<file path="src/rtl/lcd_pkg.sv">
// Shared definitions for the character-LCD bus: opcodes, nibble modes, geometry.
package lcd_pkg;
    // Display geometry, shared with the write controller
    localparam int         LCD_LINE_LEN   = 16;
    localparam logic [6:0] LCD_LINE2_BASE = 7'h40;
    localparam int         BUF_DEPTH      = 2 * LCD_LINE_LEN;
    localparam int         BUF_AW         = $clog2(BUF_DEPTH);

    localparam logic [7:0] CHAR_SPACE = 8'h20;

    // Command opcodes: the highest set bit identifies the instruction
    localparam logic [7:0] CMD_CLEAR = 8'h01;
    localparam logic [7:0] CMD_HOME  = 8'h02;
    localparam logic [7:0] CMD_ENTRY = 8'h04;
    localparam logic [7:0] CMD_DISP  = 8'h08;
    localparam logic [7:0] CMD_FUNC  = 8'h20;
    localparam logic [7:0] CMD_CGRAM = 8'h40;
    localparam logic [7:0] CMD_DDRAM = 8'h80;

    typedef enum logic [1:0] {INIT8, NIB_HI, NIB_LO} mode_e;
    typedef enum logic       {TGT_DDRAM, TGT_CGRAM} target_e;

    typedef struct packed {
        logic       rs;
        logic [7:0] data;
    } bus_byte_t;

    // True when b belongs to opcode op: b's leading one is op's single bit
    function automatic logic cmd_is(input logic [7:0] b, input logic [7:0] op);
        return (b & ~(op - 8'd1)) == op;
    endfunction
endpackage

</file>
<file path="src/rtl/lcd_bus_rx_if.sv">
// 4-bit LCD bus pins; master is the write controller, slave is the responder.
interface lcd_bus_rx_if;
    logic       lcd_rs;
    logic       lcd_rw;
    logic       lcd_e;
    logic [3:0] sf_d_in;
    logic [3:0] sf_d_out;
    logic       sf_d_oe;

    modport master (output lcd_rs, lcd_rw, lcd_e, sf_d_in, input sf_d_out, sf_d_oe);
    modport slave  (input lcd_rs, lcd_rw, lcd_e, sf_d_in, output sf_d_out, sf_d_oe);
endinterface

</file>
<file path="src/rtl/lcd_charbuf.sv">
// 32x8 character mirror: one write port (data or clear), one registered read port.
module lcd_charbuf
    import lcd_pkg::*;
(
    input  logic              clk,
    input  logic              rst_n,
    input  logic              we,
    input  logic [BUF_AW-1:0] waddr,
    input  logic [7:0]        wdata,
    input  logic [BUF_AW-1:0] raddr,
    output logic [7:0]        rdata
);
    logic [7:0] mem [BUF_DEPTH];
    logic [7:0] rdata_d, rdata_q;

    // Storage array; contents are defined by the auto-clear after reset
    always_ff @(posedge clk) begin
        if (we) mem[waddr] <= wdata;
    end

    // Read mux feeding the output register
    always_comb begin
        rdata_d = mem[raddr];
    end

    // One-cycle registered read
    always_ff @(posedge clk or negedge rst_n) begin
        if (!rst_n) rdata_q <= '0;
        else        rdata_q <= rdata_d;
    end

    assign rdata = rdata_q;
endmodule

</file>
<file path="src/rtl/lcd_bus_rx.sv">
// HD44780-style 4-bit bus responder: decodes E-strobed nibbles, mirrors DDRAM
// into a 32-byte buffer and answers busy-flag/address reads.
module lcd_bus_rx
    import lcd_pkg::*;
#(
    parameter logic [6:0] LINE2_BASE = LCD_LINE2_BASE,
    parameter int         LINE_LEN   = LCD_LINE_LEN
) (
    input  logic              clk,
    input  logic              rst_n,
    lcd_bus_rx_if.slave       bus,
    input  logic [BUF_AW-1:0] rd_addr,
    output logic [7:0]        rd_data,
    output logic              byte_valid,
    output logic              byte_rs,
    output logic [7:0]        byte_data,
    output logic [6:0]        ac,
    output logic              four_bit_mode,
    output logic              display_on,
    output logic              busy,
    output logic              overrun
);
    logic [1:0]      e_sync_q, rs_sync_q, rw_sync_q;
    logic [1:0][3:0] d_sync_q;
    logic            e_prev_q;
    logic            e_s, rs_s, rw_s, e_fall;
    logic [3:0]      d_s;

    mode_e       mode_d, mode_q;
    target_e     tgt_d, tgt_q;
    logic [3:0]  hi_d, hi_q;
    logic [6:0]  ac_d, ac_q;
    logic        id_d, id_q, disp_d, disp_q, four_d, four_q;
    logic        busy_d, busy_q, pend_clr_d, pend_clr_q, overrun_d, overrun_q;
    logic [BUF_AW-1:0] clr_idx_d, clr_idx_q;
    logic        bv_d, bv_q, brs_d, brs_q;
    logic [7:0]  bdata_d, bdata_q;

    bus_byte_t   cur;
    logic        byte_done, do_cmd, do_data, map_ok, rd_en;
    logic [6:0]  line2_off;
    logic [BUF_AW-1:0] map_idx;
    logic        buf_we;
    logic [BUF_AW-1:0] buf_waddr;
    logic [7:0]  buf_wdata;

    // Two-flop synchronizers plus an E history flop for edge detection
    always_ff @(posedge clk or negedge rst_n) begin
        if (!rst_n) begin
            e_sync_q  <= '0;
            rs_sync_q <= '0;
            rw_sync_q <= '0;
            d_sync_q  <= '0;
            e_prev_q  <= 1'b0;
        end else begin
            e_sync_q  <= {e_sync_q[0], bus.lcd_e};
            rs_sync_q <= {rs_sync_q[0], bus.lcd_rs};
            rw_sync_q <= {rw_sync_q[0], bus.lcd_rw};
            d_sync_q  <= {d_sync_q[0], bus.sf_d_in};
            e_prev_q  <= e_sync_q[1];
        end
    end

    assign e_s    = e_sync_q[1];
    assign rs_s   = rs_sync_q[1];
    assign rw_s   = rw_sync_q[1];
    assign d_s    = d_sync_q[1];
    assign e_fall = e_prev_q & ~e_s;

    // DDRAM address to buffer index; holes between the lines are unmapped
    always_comb begin
        line2_off = ac_q - LINE2_BASE;
        map_ok    = 1'b0;
        map_idx   = ac_q[BUF_AW-1:0];
        if (ac_q < 7'(LINE_LEN)) begin
            map_ok = 1'b1;
        end else if (ac_q >= LINE2_BASE && line2_off < 7'(LINE_LEN)) begin
            map_ok  = 1'b1;
            map_idx = BUF_AW'(LINE_LEN) + line2_off[BUF_AW-1:0];
        end
    end

    // Nibble assembly, command/data execution and the clear sequencer
    always_comb begin
        mode_d     = mode_q;
        tgt_d      = tgt_q;
        hi_d       = hi_q;
        ac_d       = ac_q;
        id_d       = id_q;
        disp_d     = disp_q;
        four_d     = four_q;
        busy_d     = busy_q;
        pend_clr_d = pend_clr_q;
        clr_idx_d  = clr_idx_q;
        overrun_d  = overrun_q;
        bv_d       = 1'b0;
        brs_d      = brs_q;
        bdata_d    = bdata_q;
        buf_we     = 1'b0;
        buf_waddr  = clr_idx_q;
        buf_wdata  = CHAR_SPACE;
        byte_done  = 1'b0;
        cur        = '0;
        do_cmd     = 1'b0;
        do_data    = 1'b0;

        case (mode_q)
            INIT8: if (e_fall && !rw_s) begin
                byte_done = 1'b1;
                cur       = '{rs: rs_s, data: {d_s, 4'h0}};
            end
            NIB_HI: if (e_fall) begin
                hi_d   = d_s;
                mode_d = NIB_LO;
            end
            NIB_LO: if (e_fall) begin
                // Reads also advance the phase so the pair stays aligned
                mode_d = NIB_HI;
                if (!rw_s) begin
                    byte_done = 1'b1;
                    cur       = '{rs: rs_s, data: {hi_q, d_s}};
                end
            end
            default: mode_d = INIT8;
        endcase

        if (byte_done) begin
            if (busy_q) begin
                overrun_d = 1'b1;
            end else if (mode_q == INIT8) begin
                // 8-bit strobes carry only the upper nibble; 0x2 drops to 4-bit
                if (!cur.rs) begin
                    if (cur.data == CMD_FUNC) begin
                        four_d = 1'b1;
                        mode_d = NIB_HI;
                    end else begin
                        do_cmd = 1'b1;
                    end
                end
            end else begin
                bv_d    = 1'b1;
                brs_d   = cur.rs;
                bdata_d = cur.data;
                do_cmd  = !cur.rs;
                do_data = cur.rs;
            end
        end

        if (do_cmd) begin
            if (cmd_is(cur.data, CMD_DDRAM)) begin
                ac_d  = cur.data[6:0];
                tgt_d = TGT_DDRAM;
            end else if (cmd_is(cur.data, CMD_CGRAM)) begin
                tgt_d = TGT_CGRAM;
            end else if (cmd_is(cur.data, CMD_FUNC)) begin
                // function set: width is already fixed, nothing to do
            end else if (cmd_is(cur.data, CMD_DISP)) begin
                disp_d = cur.data[2];
            end else if (cmd_is(cur.data, CMD_ENTRY)) begin
                id_d = cur.data[1];
            end else if (cmd_is(cur.data, CMD_HOME)) begin
                ac_d = '0;
            end else if (cmd_is(cur.data, CMD_CLEAR)) begin
                busy_d    = 1'b1;
                clr_idx_d = '0;
            end
        end

        // CGRAM data is swallowed without moving the address counter
        if (do_data && tgt_q == TGT_DDRAM) begin
            if (map_ok) begin
                buf_we    = 1'b1;
                buf_waddr = map_idx;
                buf_wdata = cur.data;
            end
            ac_d = id_q ? ac_q + 7'd1 : ac_q - 7'd1;
        end

        if (pend_clr_q) begin
            pend_clr_d = 1'b0;
            busy_d     = 1'b1;
            clr_idx_d  = '0;
        end

        // Clear owns the write port while busy
        if (busy_q) begin
            buf_we    = 1'b1;
            buf_waddr = clr_idx_q;
            buf_wdata = CHAR_SPACE;
            if (clr_idx_q == BUF_AW'(BUF_DEPTH - 1)) begin
                busy_d = 1'b0;
                ac_d   = '0;
                id_d   = 1'b1;
            end else begin
                clr_idx_d = clr_idx_q + 1'b1;
            end
        end
    end

    // State register; reset arms the power-on clear
    always_ff @(posedge clk or negedge rst_n) begin
        if (!rst_n) begin
            mode_q     <= INIT8;
            tgt_q      <= TGT_DDRAM;
            hi_q       <= '0;
            ac_q       <= '0;
            id_q       <= 1'b1;
            disp_q     <= 1'b0;
            four_q     <= 1'b0;
            busy_q     <= 1'b0;
            pend_clr_q <= 1'b1;
            clr_idx_q  <= '0;
            overrun_q  <= 1'b0;
            bv_q       <= 1'b0;
            brs_q      <= 1'b0;
            bdata_q    <= '0;
        end else begin
            mode_q     <= mode_d;
            tgt_q      <= tgt_d;
            hi_q       <= hi_d;
            ac_q       <= ac_d;
            id_q       <= id_d;
            disp_q     <= disp_d;
            four_q     <= four_d;
            busy_q     <= busy_d;
            pend_clr_q <= pend_clr_d;
            clr_idx_q  <= clr_idx_d;
            overrun_q  <= overrun_d;
            bv_q       <= bv_d;
            brs_q      <= brs_d;
            bdata_q    <= bdata_d;
        end
    end

    // Read-back drive: busy flag and address counter, nibble by nibble
    always_comb begin
        rd_en        = e_s && rw_s && (mode_q != INIT8);
        bus.sf_d_oe  = rd_en;
        bus.sf_d_out = 4'h0;
        if (rd_en && !rs_s) begin
            bus.sf_d_out = (mode_q == NIB_HI) ? {busy_q, ac_q[6:4]} : ac_q[3:0];
        end
    end

    lcd_charbuf u_charbuf (
        .clk   (clk),
        .rst_n (rst_n),
        .we    (buf_we),
        .waddr (buf_waddr),
        .wdata (buf_wdata),
        .raddr (rd_addr),
        .rdata (rd_data)
    );

    assign byte_valid    = bv_q;
    assign byte_rs       = brs_q;
    assign byte_data     = bdata_q;
    assign ac            = ac_q;
    assign four_bit_mode = four_q;
    assign display_on    = disp_q;
    assign busy          = busy_q;
    assign overrun       = overrun_q;
endmodule

</file>
<file path="src/flat_wrapper.sv">
// flat-port wrapper written by rule: the top's interface ports become plain ports
module lcd_bus_rx_flat import lcd_pkg::*;
#(
    parameter logic [6:0] LINE2_BASE = LCD_LINE2_BASE,
    parameter int         LINE_LEN   = LCD_LINE_LEN
)
  (clk, rst_n, rd_addr, rd_data, byte_valid, byte_rs, byte_data, ac, four_bit_mode, display_on, busy, overrun, bus_lcd_rs, bus_lcd_rw, bus_lcd_e, bus_sf_d_in, bus_sf_d_out, bus_sf_d_oe);
  lcd_bus_rx_if bus_i ();
  input  logic clk;
  input  logic rst_n;
  input  logic [BUF_AW-1:0] rd_addr;
  output logic [7:0] rd_data;
  output logic byte_valid;
  output logic byte_rs;
  output logic [7:0] byte_data;
  output logic [6:0] ac;
  output logic four_bit_mode;
  output logic display_on;
  output logic busy;
  output logic overrun;
  input wire logic [$bits(bus_i.lcd_rs)-1:0] bus_lcd_rs;
  input wire logic [$bits(bus_i.lcd_rw)-1:0] bus_lcd_rw;
  input wire logic [$bits(bus_i.lcd_e)-1:0] bus_lcd_e;
  input wire logic [$bits(bus_i.sf_d_in)-1:0] bus_sf_d_in;
  output wire logic [$bits(bus_i.sf_d_out)-1:0] bus_sf_d_out;
  output wire logic [$bits(bus_i.sf_d_oe)-1:0] bus_sf_d_oe;
  assign bus_i.lcd_rs = bus_lcd_rs;
  assign bus_i.lcd_rw = bus_lcd_rw;
  assign bus_i.lcd_e = bus_lcd_e;
  assign bus_i.sf_d_in = bus_sf_d_in;
  assign bus_sf_d_out = bus_i.sf_d_out;
  assign bus_sf_d_oe = bus_i.sf_d_oe;
  lcd_bus_rx #(.LINE2_BASE(LINE2_BASE), .LINE_LEN(LINE_LEN)) u_core (.clk(clk), .rst_n(rst_n), .bus(bus_i), .rd_addr(rd_addr), .rd_data(rd_data), .byte_valid(byte_valid), .byte_rs(byte_rs), .byte_data(byte_data), .ac(ac), .four_bit_mode(four_bit_mode), .display_on(display_on), .busy(busy), .overrun(overrun));
endmodule
</file>
<file path="config.mk">
export PLATFORM = asap7
export DESIGN_NAME = lcd_bus_rx_flat
export DESIGN_NICKNAME = d
export VERILOG_FILES = /design/src/rtl/lcd_pkg.sv /design/src/rtl/lcd_bus_rx_if.sv /design/src/rtl/lcd_charbuf.sv /design/src/rtl/lcd_bus_rx.sv /design/src/flat_wrapper.sv
export SDC_FILE = /design/constraint.sdc
export NUM_CORES = 1
export LEC_CHECK = 0
export BUFFER_PORTS_ARGS = -buffer_cell BUFx2_ASAP7_75t_R
export CORE_MARGIN = 1
export CORE_UTILIZATION = 56
export CORNER = TC
export DETAILED_ROUTE_END_ITERATION = 8
export PLACE_DENSITY = 0.78
export SYNTH_ARGS = -nofsm -noshare
export SYNTH_HDL_FRONTEND = slang
export SYNTH_HIERARCHICAL = 1
export SYNTH_MINIMUM_KEEP_SIZE = 0
export SYNTH_SLANG_ARGS = --single-unit
</file>
<file path="constraint.sdc">
# times in ps, capacitances in fF
create_clock -name clk -period 485 [get_ports clk]
set_input_delay 24.25 -clock clk [delete_from_list [all_inputs] [get_ports clk]]
set_output_delay 24.25 -clock clk [all_outputs]
set_load 1 [all_outputs]
</file>
---- Word level (Yosys, flattened, before mapping) ----
Memories as Yosys holds them, arrays and structs flattened. A register that Yosys moved wholly into a read port is not among the register bits.
Index checks and enable logic that the tools add are counted.
operators by class
  $add $sub $neg .......................... 5
  multipliers ............................. 0
  divide/modulo/power cells ............... 0
  magnitude comparators ................... 3
  equal/unequal tests ..................... 10
  shifts and indexed selects .............. 0
  mux-type cells .......................... 87
  bitwise operators ....................... 9
  reduce and logical (&&, ||, !) cells .... 19
operator list
  kind                                                                           number
  5-bit 2-to-1 mux                                                               16
  7-bit 2-to-1 mux                                                               11
  1-bit 2-to-1 mux                                                               42
  9-bit 2-to-1 mux                                                               3
  8-bit 2-to-1 mux                                                               3
  9-bit one-hot mux with 2 select lines                                          1
  7-bit by 5-bit less-than comparator with 1-bit output (second input constant)  2
  2-bit 2-to-1 mux                                                               7
  5-bit AND reduction                                                            2
  8-bit by 1-bit equality test with 1-bit output (second input constant)         1
  8-bit by 6-bit equality test with 1-bit output (second input constant)         1
  4-bit 2-to-1 mux                                                               2
  1-bit NOT                                                                      8
  7-bit by 1-bit adder with 7-bit output (second input constant)                 1
  7-bit by 1-bit equality test with 1-bit output (second input constant)         1
  7-bit greater-or-equal comparator (second input constant)                      1
  7-bit by 1-bit subtractor with 7-bit output (second input constant)            1
  7-bit subtractor (second input constant)                                       1
  6-bit by 1-bit equality test with 1-bit output (second input constant)         1
  1-bit logical AND                                                              6
  2-bit one-hot mux with 3 select lines                                          1
  2-bit AND reduction                                                            3
  5-bit by 1-bit adder with 5-bit output (second input constant)                 1
  5-bit adder (first input constant)                                             1
  11 further kinds                                                               16
word-level totals
  bits in registers ....................... 50
  latch bits .............................. 0
  memory bits (writable) .................. 256
  bits in read-only memories .............. 0
  input bits .............................. 14
  output and inout bits ................... 34
  logic and storage cells ................. 154
  memories ................................ 1
memory list
  name                  depth  bits a word  read ports  clocked after Yosys merged registers in  write ports  line               text
  u_core.u_charbuf.mem  32     8            1           1                                        1            lcd_charbuf.sv:13  logic [7:0] mem [BUF_DEPTH];

---- Longest topological paths before layout ----
Gate-level depths: netlist of run 1.
  depth in word-level cells ............... 17
  gate-level depth with buffers ........... 14
  gate-level depth less buffers ........... 11

---- Hierarchy ----
The synthesis of run 1 kept the hierarchy.
modules (own cells, without submodules)
  module       instances  cells an instance  area an instance (um^2)  seq. area each (um^2)
  lcd_charbuf  1          1417               177.993                  77.682
  lcd_bus_rx   1          308                42.413                   18.954

---- Worst setup path after synthesis of run 1 ----
No wires, ideal clock.
  path type ............................... reg-to-reg
  start ................................... register u_core.e_sync_q[1]
  end ..................................... memory u_core.u_charbuf.mem[26][5]
  setup time .............................. 18.2 ps
  arrival ................................. 483.7 ps
  data required time ...................... 466.8 ps
  slack ................................... -17.0 ps
  cell stages (with the launch flop) ...... 14
  path buffers ............................ 3
  clock period less this slack ............ 502.0 ps
  cell sequence ........................... DFFASRHQNx1 > INVx4 > OR5x2 > OR3x2 > OR3x2 > BUFx6f > OA21x2 > INVx1 > AND3x1 > BUFx2 > NAND2x1 > BUFx2 > NAND2x1 > OA21x2
on the way
  elaborated cells between the ends (all ways) .. 22
  those cells by class .................... 18 x mux; 2 x bitwise; 2 x reduce/logical
RTL lines
  item                                   line               text
  start, declared                        lcd_bus_rx.sv:23   logic [1:0] e_sync_q, rs_sync_q, rw_sync_q;
  start signal, assigned                 lcd_bus_rx.sv:56   e_sync_q <= {e_sync_q[0], bus.lcd_e};
  1-bit NOT *                            lcd_bus_rx.sv:68   assign e_fall = e_prev_q & ~e_s;
  1-bit bitwise AND *                    lcd_bus_rx.sv:68
  1-bit logical AND                      lcd_bus_rx.sv:108  INIT8: if (e_fall && !rw_s) begin
  9-bit 2-to-1 mux                       lcd_bus_rx.sv:108
  9-bit one-hot mux with 2 select lines  lcd_bus_rx.sv:107  case (mode_q)
  1-bit 2-to-1 mux                       lcd_bus_rx.sv:130  end else if (mode_q == INIT8) begin
  1-bit 2-to-1 mux                       lcd_bus_rx.sv:128  if (busy_q) begin
  1-bit 2-to-1 mux *                     lcd_bus_rx.sv:127  if (byte_done) begin
  1-bit logical AND *                    lcd_bus_rx.sv:170  if (do_data && tgt_q == TGT_DDRAM) begin
  5-bit 2-to-1 mux *                     lcd_bus_rx.sv:170
  5-bit 2-to-1 mux *                     lcd_bus_rx.sv:186  if (busy_q) begin
  via u_core.buf_waddr[2]                lcd_bus_rx.sv:44   logic [BUF_AW-1:0] buf_waddr;
  end, declared                          lcd_charbuf.sv:13
The timed path passes the listed nets; every way through them passes the cells marked *.

---- Worst setup path in the final report of run 1 ----
  start ................................... register u_core.mode_q[0]
  end ..................................... memory u_core.u_charbuf.mem[12][4]
on the way
  elaborated cells between the ends (all ways) .. 17
  those cells by class .................... 1 x eq/ne; 14 x mux; 2 x reduce/logical
RTL lines
  item                                                      line                                  text
  start, declared                                           lcd_bus_rx.sv:29                      mode_e mode_d, mode_q;
  start signal, assigned                                    lcd_bus_rx.sv:218                     mode_q <= mode_d;
  2-bit equality test or 2-bit logical NOT (tied branches)  lcd_bus_rx.sv:107, lcd_bus_rx.sv:130
  9-bit one-hot mux with 2 select lines                     lcd_bus_rx.sv:107
  1-bit 2-to-1 mux                                          lcd_bus_rx.sv:130
  1-bit 2-to-1 mux                                          lcd_bus_rx.sv:128
  1-bit 2-to-1 mux *                                        lcd_bus_rx.sv:127
  1-bit logical AND *                                       lcd_bus_rx.sv:170
  5-bit 2-to-1 mux *                                        lcd_bus_rx.sv:170
  5-bit 2-to-1 mux *                                        lcd_bus_rx.sv:186
  via u_core.buf_waddr[4]                                   lcd_bus_rx.sv:44
Marked as above.

==> metrics.csv, run 1 <==
stage,metric,value,unit
status,status,"finished, final reports clean",
timing,worst-margin pin slew,149,ps
critical_path,FF-to-FF setup slack,10,ps
detailed_routing,# DRC,0,
critical_path,cell family with most CP delay,simple AND/OR/NAND/NOR gates,
placement,IO Port Bufs,47,
detailed_routing,Via density,7.79,
critical_path,Crit. End Element,flip-flop,
cells_and_area,Filler Cell Count,1954,
power_and_ir_drop,Psw,0.922,mW
floorplan,die height,21.8,um
power_and_ir_drop,Pint,2.09,mW
yosys,ranking of synthesized cells by area,"DFFHQNx1 34%, NAND2x1 12%, DFFASRHQNx1 10%, OA21x2 7.7%, OA211x2 7.1%",
timing,"Slew Viols, Final",0,
clocking,worst-case clock buffer depth,3,
clocking,htree depth,2,
critical_path,Worst setup SP type,flip-flop,
timing,fmax,2100,MHz
power_and_ir_drop,sequential power share,0.460,
power_and_ir_drop,Leakage,202,nW
clocking,CTS buffer count,39,
critical_path,CP Cell Sequence,NAND2x1 > OR5x2 > OR3x2 > OR3x2 > NAND2x1 > OA21x2 > INVx1 > AND3x1 > BUFx3 > NAND2x1 > AO21x1,
floorplan,die width,21.8,um
detailed_routing,initial drt markers,510,
yosys,asr flop ratio synth,0.185,
timing,"Setup violations, final",0,
floorplan,Core Region,390,um2
critical_path,Critical Path Source,u_core/mode_q[0]$_DFF_PN0_,
timing,RSZ-0062 raised after global routing,no,
global_routing,total track usage,0.116,
critical_path,CP Depth,11,
floorplan,IO Pins,48,
detailed_routing,"antenna viol nets, final",0,
yosys,most common flop cell mapped by yosys,DFFHQNx1,
critical_path,worst r2r src,u_core/mode_q[0]$_DFF_PN0_,
detailed_routing,total wire length,4660,um
critical_path,worst stage delay on the critical path,69,ps
global_routing,gr ovfl total,0,
critical_path,"most used cell, CP",NAND2x1,
clocking,clock slew at reported path FFs,15,ps
yosys,post-synth cell types,39,
critical_path,cells on worst reg2reg path,11,
timing,Rel. slew slack,0.536,
timing,setup tns final,0,ps
global_routing,largest net degree at the start of global routing,66,
clocking,CTS Sinks,314,
worst_hold_path,min-delay worst type,input pin to flip-flop,
flow_run,maxcap violations,0,
power_and_ir_drop,VDD IR max,3640,uV
critical_path,reg2reg end,u_core/u_charbuf/mem[12][4]$_DFFE_PP_,
detailed_routing,wire per inst,2.34,um
critical_path,critical path arrival,559,ps
cells_and_area,area grow syn2layout,7.81,%
detailed_routing,TritonRoute pass-1 iters,4,
global_routing,first-pass GRT wire length,7120,um
yosys,Synth area leader,DFFHQNx1,
detailed_routing,Vias,15500,
timing,minimum clock period,475,ps
yosys,Post-Syn Area,220,um2
floorplan,Initial Utilization,0.566,
timing,final hold violation count,0,
critical_path,Crit Path Max Fanout,18,
power_and_ir_drop,Power Density,12700,mW/mm2
power_and_ir_drop,Gate power share,0.332,
critical_path,critical path class,flip-flop to flip-flop,
yosys,top cell type's share of synthesized area,0.339,
critical_path,Critical Path End,u_core/u_charbuf/mem[12][4]$_DFFE_PP_,
cells_and_area,Final nets,1836,
yosys,total number of yosys warnings,34,
power_and_ir_drop,sw frac,0.306,
yosys,Synth Register Bits,314,
yosys,sequential share of the synthesized area,0.438,
placement,Post-Place Cell Area,224,um2
timing,Final period util,0.980,
placement,DPL Wire Length,2980,um
cells_and_area,finished layout cell area,238,um2
clocking,CTS Root Cell,BUFx4,
cells_and_area,share of post-route cells with drive strength above 1,0.315,
clocking,worst skew pair latency,99,ps
cells_and_area,diodes inserted,0,
critical_path,CP Data Required Time,569,ps
critical_path,CP max stage cell,DFFASRHQNx1,
timing,clock skew,6.91,ps
yosys,Mapped Cells,1725,
power_and_ir_drop,Clk network pwr share,0.208,
clocking,CTS tree,done,
placement,GPL Wtd Cong,0.587,
floorplan,Rows,73,
critical_path,critical path buffer and inverter count,2,
yosys,"Avg Cell Area, Syn",0.128,um2
floorplan,DIE AREA,477,um2
global_routing,vias in the first global route,13500,
## registers in the layout (all words and copies together), names as in the netlist
name,flops
u_core/rw_sync_q,2
u_core/e_sync_q,2
u_core/tgt_q,1
u_core/overrun,1
u_core/e_prev_q,1
u_core/ac,7
u_core/clr_idx_q,5
u_core/pend_clr_q,1
u_core/d_sync_q,4
u_core/u_charbuf/mem,256
u_core/id_q,1
u_core/d_s,4
u_core/u_charbuf/rdata,8
u_core/byte_valid,1
u_core/byte_data,8
u_core/rs_sync_q,2
u_core/byte_rs,1
u_core/four_bit_mode,1
u_core/busy,1
u_core/mode_q,2
u_core/display_on,1
u_core/hi_q,4
## cell type report
class / count / area, um2 / share of cell area
clock buffers: 66 / 9.33 / 0.0393
well taps: 146 / 4.26 / 0.0179
inverters: 191 / 8.46 / 0.0356
repair buffers: 127 / 10.6 / 0.0445
clock inverters: 2 / 0.146 / 0.000614
multi-input cells: 1089 / 106 / 0.445
flip-flops and latches: 314 / 96.6 / 0.407
tie cells: 59 / 2.58 / 0.0109
## cell usage in the layout (no fill, tap or decap), types with 3 or more instances in the layout
cell type,n
AOI21x1,10
BUFx10,4
BUFx4f,7
OR3x1,46
OR5x1,3
DFFHQNx1,256
OR2x2,15
BUFx4,5
BUFx2,107
XNOR2x2,5
AOI211x1,4
OA211x2,134
AND2x2,36
AO21x1,150
OR4x1,21
AND4x1,6
AO33x2,9
INVx2,4
TIEHIx1,58
INVx1,186
OAI21x1,4
NAND2x1,298
NAND2x2,7
NOR2x1,64
OR3x2,3
BUFx8,36
OA21x2,167
DFFASRHQNx1,58
AND3x1,84
BUFx6f,12
BUFx3,22
AO221x1,11
## layer usage
metal,GRT usage,wire length [um],part of all wire,vias to the layer above
M7,0,0,0,-
M5,0.0227,117,0.025,2
M2,0.280,1690,0.36,8462
M3,0.233,2300,0.49,1045
M1,-,-,-,5903
M6,0,6,0.0013,0
M4,0.0279,542,0.12,124
## cells by family (layout without fill, tap and decap cells)
group | count (synthesis) | in the layout | share of synthesized area
fa+ha+maj | 1 | 1 | 0.000926
compound gates | 494 | 494 | 0.235
simple gates | 587 | 588 | 0.236
buf+inv | 320 | 386 | 0.0841
flops | 314 | 314 | 0.438
other cells | 3 | 59 | 0.000595
xor+xnor | 6 | 6 | 0.00437
## power by group through the flow
stage               logic (mW)  registers [mW]  clock network, mW
global placement         0.966            1.41                  0
floorplan                0.914            1.38                  0
global route              1.04            1.40              0.653
CTS                      0.990            1.39              0.627
finish                   0.999            1.39              0.625
detailed placement       0.978            1.41                  0
## repair_timing
item,in CTS,in global routing
resized for setup,0,2
hold buffers,45,1
endpoints found under the hold margin,32,5
endpoints found under the setup margin,0,108
setup buffers,0,1
## worst register-to-register path, stage by stage (launching register included)
cell and delay, ps:
DFFASRHQNx1 69, NAND2x1 19, OR5x2 60, OR3x2 43
OR3x2 48, NAND2x1 17, OA21x2 32, INVx1 19
AND3x1 36, BUFx3 43, NAND2x1 47, AO21x1 29
## through the flow
step | hold slack (ps) | setup slack, ps | instances | power [mW] | util
5_1_grt | 4.50 | 0.307 | 1994 | 3.10 | 0.610
4_1_cts | 2.27 | 7.31 | 1991 | 3.00 | 0.609
3_3_place_gp | 29.7 | 11.7 | 1878 | 2.37 | 0.576
6_report | 11.5 | 9.59 | 1994 | 3.01 | 0.610
2_1_floorplan | -2.42 | 1.80 | 1781 | 2.30 | -
3_5_place_dp | 29.8 | 8.25 | 1878 | 2.39 | 0.576
## worst min-delay path by stage
stage	from	to	depth (start not counted)	slack (ps)
2_1_floorplan	rst_n	u_core/id_q$_DFF_PN1_	0	-2
3_3_place_gp	bus_lcd_rs	u_core/rs_sync_q[0]$_DFF_PN0_	1	30
3_5_place_dp	bus_lcd_rw	u_core/rw_sync_q[0]$_DFF_PN0_	1	30
4_1_cts	rst_n	u_core/ac[2]$_DFF_PN0_	5	2
5_1_grt	bus_sf_d_in[0]	u_core/d_sync_q[0]$_DFF_PN0_	6	5
6_report	rd_addr[3]	u_core/u_charbuf/rdata[3]$_DFF_PN0_	5	12
## cells in the mapped netlist (8+ instances only)
library cell	number
AO33x2	9
OR4x1	21
OA21x2	167
BUFx3	8
NAND2x1	305
OA211x2	134
OR2x2	15
AND3x1	85
OR3x1	45
AOI21x1	10
INVx1	186
DFFHQNx1	256
NOR2x1	64
AND2x2	36
BUFx2	113
AO221x1	11
AO21x1	150
DFFASRHQNx1	58
Note: power is estimated with default switching activity, not from simulation.
==> run 2, diff against run 1 <==
==> constraint.sdc (replaced) <==
# times in ps, capacitances in fF
create_clock -name clk -period 485 [get_ports clk]
set_input_delay 48.5 -clock clk [delete_from_list [all_inputs] [get_ports clk]]
set_output_delay 48.5 -clock clk [all_outputs]
set_load 1 [all_outputs]
==> run 2 against run 1 <==
Net effect:
- via count down 1.4%
- maximum frequency shrank 1.3%
- final cell count decreased by 1.0%
- largest cell class unchanged
==> metrics.csv, run 2 (synthesis results as in run 1) <==
stage,metric,value,unit
status,status,"finished, final reports clean",
floorplan,Rows,73,
power_and_ir_drop,post-layout power,3.02,mW
floorplan,die width,21.8,um
cells_and_area,area grow syn2layout,7.40,%
detailed_routing,Via density,7.76,
global_routing,total track usage,0.115,
critical_path,Crit Path Max Fanout,36,
detailed_routing,initial drt markers,524,
power_and_ir_drop,Power Density,12800,mW/mm2
clocking,CTS buffer count,39,
timing,clock skew,9.33,ps
timing,fmax,2080,MHz
cells_and_area,Layout Utilization,0.608,
critical_path,CP Cell Sequence,NAND2x1 > OR5x2 > OR3x2 > OR3x2 > NAND2x1 > OA21x2 > INVx1 > AND3x1 > BUFx6f > NAND2x2 > OA21x2,
critical_path,CP max stage cell,DFFASRHQNx1,
flow_run,maxcap violations,0,
cells_and_area,"commonest non-fill, non-tap cell in the layout",NAND2x1,
detailed_routing,# DRC,0,
clocking,CTS tree,done,
timing,"Setup violations, final",0,
critical_path,cell family with most CP delay,simple AND/OR/NAND/NOR gates,
critical_path,critical path arrival,565,ps
detailed_routing,Vias,15300,
critical_path,FF-to-FF setup slack,3,ps
cells_and_area,Top reg by flops,u_core/u_charbuf/mem,
clocking,CTS Root Cell,BUFx4,
clocking,setup bufs post-CTS,0,
floorplan,die height,21.8,um
placement,GPL Wtd Cong,0.585,
power_and_ir_drop,VDD IR max,4960,uV
timing,Final period util,0.994,
clocking,htree depth,2,
timing,final hold violation count,0,
timing,worst-margin pin slew,153,ps
detailed_routing,"antenna viol nets, final",0,
clocking,worst-case clock buffer depth,3,
worst_hold_path,min-delay worst type,input pin to flip-flop,
detailed_routing,wire per inst,2.35,um
global_routing,first-pass GRT wire length,7130,um
detailed_routing,total wire length,4630,um
clocking,worst skew pair latency,101,ps
timing,"Slew Viols, Final",0,
critical_path,critical path buffer and inverter count,2,
critical_path,worst stage delay on the critical path,68,ps
placement,IO Port Bufs,47,
cells_and_area,Final nets,1820,
worst_hold_path,WHS Path Cells,3,
floorplan,IO Pins,48,
cells_and_area,share of post-route cells with drive strength above 1,0.311,
critical_path,Worst setup SP type,flip-flop,
critical_path,CP Depth,11,
global_routing,gr ovfl total,0,
critical_path,critical path class,flip-flop to flip-flop,
clocking,CTS Sinks,314,
critical_path,cells on worst reg2reg path,11,
cells_and_area,diodes inserted,0,
timing,Rel. slew slack,0.522,
floorplan,Core Region,390,um2
timing,minimum clock period,482,ps
floorplan,Initial Utilization,0.566,
detailed_routing,TritonRoute pass-1 iters,5,
cells_and_area,most frequent cells in the layout,"291 x NAND2x1, 256 x DFFHQNx1, 187 x INVx1",
critical_path,CP Data Required Time,568,ps
floorplan,DIE AREA,477,um2
global_routing,largest net degree at the start of global routing,65,
cells_and_area,max reg flops,256,
global_routing,vias in the first global route,13400,
clocking,clock slew at reported path FFs,16,ps
power_and_ir_drop,Leakage,201,nW
critical_path,Crit. End Element,flip-flop,
placement,DPL Wire Length,3000,um
==> run 2: cell types whose count changed in the layout (fill, tap and decap cells not counted), sizes merged <==
cell,change
BUF,-21
INV,+2
OR3,-1
==> run 2: where the power goes <==
| part | switching (mW) | internal, mW |
|---|---|---|
| logic | 0.461 | 0.542 |
| clock network | 0.273 | 0.357 |
| registers | 0.193 | 1.19 |
| total | 0.926 | 2.09 |
==> run 2: path summary, 6_finish.rpt <==
path                                                          to                         start
min in group asynchronous              u_core/e_prev_q$_DFF_PN0_                         rst_n
hold reg to reg                          u_core/d_s[0]$_DFF_PN0_  u_core/d_sync_q[0]$_DFF_PN0_
setup reg to reg           u_core/u_charbuf/mem[29][0]$_DFFE_PP_    u_core/mode_q[0]$_DFF_PN0_
hold / removal               u_core/u_charbuf/rdata[5]$_DFF_PN0_                    rd_addr[4]
setup / recovery           u_core/u_charbuf/mem[29][0]$_DFFE_PP_    u_core/mode_q[0]$_DFF_PN0_
max in group asynchronous            u_core/pend_clr_q$_DFF_PN1_                         rst_n
==> run 2: area by class of cell <==
class                   count  area, um2
flip-flops and latches    314       96.6
clock buffers              60       9.19
tie cells                  59       2.58
well taps                 146       4.26
multi-input cells        1088        106
clock inverters             4      0.262
repair buffers            112       9.23
inverters                 191       8.46
fillers                  1978        153
==> run 2: worst reg2reg max path, stage by stage, from the launching register on <==
cell         delay (ps)
DFFASRHQNx1          68
NAND2x1              18
OR5x2                59
OR3x2                39
OR3x2                55
NAND2x1              22
OA21x2               31
INVx1                18
AND3x1               27
BUFx6f               31
NAND2x2              66
OA21x2               31
==> run 2: timing repair <==
action,CTS,global route
setup endpoints to repair,0,103
hold endpoints to repair,30,0
hold buffers,31,0
resized for setup,0,15
==> run 2: through the flow <==
step                cell area [um2]  instances  setup TNS [ps]  setup WS [ps]  hold slack, ps
floorplan                       224       1781               0           1.80            21.8
global placement                224       1879               0           16.7            46.7
detailed placement              224       1879               0           6.22            47.6
CTS                             236       1974               0           3.44           0.974
global route                    237       1974           -59.3          -8.35           0.896
finish                          237       1974               0           3.11            6.97
==> run 2: layer usage <==
metal,global-route usage,wire [um],vias to the layer above
M3,0.235,2280,993
M4,0.0203,486,124
M2,0.281,1740,8336
M1,-,-,5865
M5,0.0253,125,0
M6,0,0,0
M7,0,0,-
==> run 3, diff against run 2 <==
GPL_TIMING_DRIVEN = 0   (was not set)
==> run 3 against run 2 <==
Net effect:
- the run now ends with negative setup slack unresolved
- first-iteration DRC count shrank 15%
- utilization up 1.9 points
- final cell count is 5.1% higher
- largest cell class unchanged
- combinational power is 6% higher
- clock-buffer cell count is 7 higher
- highest routed layer is now M6
- power grew 1.3%
- largest power group unchanged
- die area unchanged
- cell area grew 3.1%
- via count is 6.3% higher
- non-clock buffer count up 95
- sequential power hardly changed
==> metrics.csv, run 3 (synthesis results as in run 1) <==
stage,metric,value,unit
cells_and_area,Top reg by flops,u_core/u_charbuf/mem,
critical_path,FF-to-FF setup slack,-0.6,ps
status,status,"finished, violations left",
critical_path,reg2reg end,u_core/u_charbuf/mem[16][5]$_DFFE_PP_,
detailed_routing,initial drt markers,444,
critical_path,critical path class,flip-flop to flip-flop,
detailed_routing,wire per inst,2.57,um
floorplan,die width,21.8,um
critical_path,"most used cell, CP",NAND2x1,
detailed_routing,Vias,16300,
power_and_ir_drop,sequential power share,0.452,
critical_path,critical path arrival,570,ps
clocking,worst-case clock buffer depth,3,
timing,minimum clock period,486,ps
status,failing checks,negative setup slack,
cells_and_area,Layout Utilization,0.626,
critical_path,Critical Path End,u_core/u_charbuf/mem[16][5]$_DFFE_PP_,
clocking,htree depth,2,
power_and_ir_drop,Clk network pwr share,0.202,
critical_path,CP Data Required Time,569,ps
timing,Final period util,1.00,
timing,setup tns final,-0.719,ps
clocking,CTS Root Cell,BUFx4,
detailed_routing,total wire length,5340,um
power_and_ir_drop,Power Density,12500,mW/mm2
critical_path,Worst setup SP type,flip-flop,
cells_and_area,finished layout cell area,244,um2
floorplan,DIE AREA,477,um2
timing,post-layout worst setup margin,-0.570,ps
cells_and_area,Final nets,1914,
power_and_ir_drop,Leakage,212,nW
cells_and_area,share of post-route cells with drive strength above 1,0.349,
timing,"Slew Viols, Final",0,
timing,"Setup violations, final",3,
timing,RSZ-0062 raised after global routing,yes,
global_routing,gr ovfl total,0,
timing,final hold violation count,0,
floorplan,IO Pins,48,
cells_and_area,most frequent cells in the layout,"299 x NAND2x1, 256 x DFFHQNx1, 183 x INVx1",
critical_path,CP max stage cell,DFFASRHQNx1,
critical_path,CP Cell Sequence,NAND2x1 > OR5x2 > OR3x2 > OR3x2 > BUFx6f > NAND2x1 > INVx2 > OR3x1 > OR2x2 > BUFx2 > BUFx3 > NAND2x1 > OA21x2,
clocking,worst skew pair latency,100,ps
timing,Worst Hold Slack,8.95,ps
detailed_routing,TritonRoute pass-1 iters,4,
floorplan,Rows,73,
timing,worst-margin pin slew,290,ps
timing,Rel. slew slack,0.0946,
power_and_ir_drop,Pint,2.11,mW
power_and_ir_drop,VDD IR max,3850,uV
critical_path,Crit. End Element,flip-flop,
clocking,CTS Sinks,314,
placement,Post-Place Cell Area,231,um2
cells_and_area,diodes inserted,0,
flow_run,maxcap violations,0,
placement,DPL Wire Length,3670,um
critical_path,Critical Path Source,u_core/rw_sync_q[1]$_DFF_PN0_,
global_routing,first-pass GRT wire length,7940,um
power_and_ir_drop,sw frac,0.311,
critical_path,Crit Path Max Fanout,10,
placement,GPL Wtd Cong,0.641,
clocking,CTS tree,done,
critical_path,worst stage delay on the critical path,64,ps
cells_and_area,"Cell Count, Final, Fillers Out",2074,
placement,Cells after DPL,1972,
power_and_ir_drop,Psw,0.951,mW
clocking,CTS buffer count,38,
clocking,clock slew at reported path FFs,16,ps
placement,worst setup slack after placement,-46.0,ps
critical_path,cells on worst reg2reg path,13,
cells_and_area,max reg flops,256,
power_and_ir_drop,Gate power share,0.346,
global_routing,vias in the first global route,14100,
timing,clock skew,6.77,ps
cells_and_area,area grow syn2layout,10.7,%
floorplan,Initial Utilization,0.566,
global_routing,total track usage,0.133,
detailed_routing,# DRC,0,
timing,fmax,2060,MHz
detailed_routing,"antenna viol nets, final",0,
worst_hold_path,min-delay worst type,input pin to flip-flop,
floorplan,Core Region,390,um2
detailed_routing,Via density,7.85,
power_and_ir_drop,post-layout power,3.06,mW
critical_path,worst r2r src,u_core/rw_sync_q[1]$_DFF_PN0_,
cells_and_area,"commonest non-fill, non-tap cell in the layout",NAND2x1,
placement,IO Port Bufs,45,
global_routing,largest net degree at the start of global routing,59,
floorplan,die height,21.8,um
-- run 3: final cells by class --
class	count	area, um2
plain buffers	118	9.99
fillers	1991	146
well taps	146	4.26
tie cells	59	2.58
inverters	191	8.50
multi-input cells	1088	106
flip-flops and latches	314	96.6
clock buffers	67	9.23
repair buffers	89	6.66
clock inverters	2	0.146
-- run 3: critical path, delay by kind of cell (launching register included) --
family                 cells  cell delay [ps]
AOI/OAI and AO/OA          1               23
buffers and inverters      4              110
DFF                        1               64
and+or+nand+nor            8              269
-- run 3: power groups by stage --
stage | clock network (mW) | registers, mW | logic (mW)
6_report | 0.619 | 1.38 | 1.06
4_1_cts | 0.620 | 1.38 | 1.04
5_1_grt | 0.647 | 1.40 | 1.10
2_1_floorplan | 0 | 1.38 | 0.914
3_3_place_gp | 0 | 1.40 | 1.01
3_5_place_dp | 0 | 1.40 | 1.02
-- run 3: worst min-delay path by stage --
stage,startpoint,endpoint,slack (ps),depth (start not counted)
2_1_floorplan,rst_n,u_core/id_q$_DFF_PN1_,22,0
3_3_place_gp,u_core/rs_sync_q[0]$_DFF_PN0_,u_core/rs_sync_q[1]$_DFF_PN0_,47,1
3_5_place_dp,u_core/e_sync_q[0]$_DFF_PN0_,u_core/e_sync_q[1]$_DFF_PN0_,47,1
4_1_cts,rd_addr[4],u_core/u_charbuf/rdata[2]$_DFF_PN0_,1,3
5_1_grt,rd_addr[4],u_core/u_charbuf/rdata[7]$_DFF_PN0_,0.6,3
6_report,rd_addr[4],u_core/u_charbuf/rdata[4]$_DFF_PN0_,9,3
-- run 3: repair_timing --
item,CTS,global route
endpoints found under the hold margin,7,9
gates cloned,0,3
hold buffers,28,1
setup buffers,7,5
gates resized for setup,13,15
setup endpoints to repair,256,81
pin swaps,6,3
-- run 3: routing by layer --
layer | global-route usage | vias up | wire, um
M1 | - | 6059 | -
M2 | 0.317 | 8777 | 1890
M3 | 0.265 | 1275 | 2570
M4 | 0.0369 | 170 | 713
M5 | 0.0312 | 2 | 163
M6 | 0 | 0 | 1
M7 | 0 | - | 0
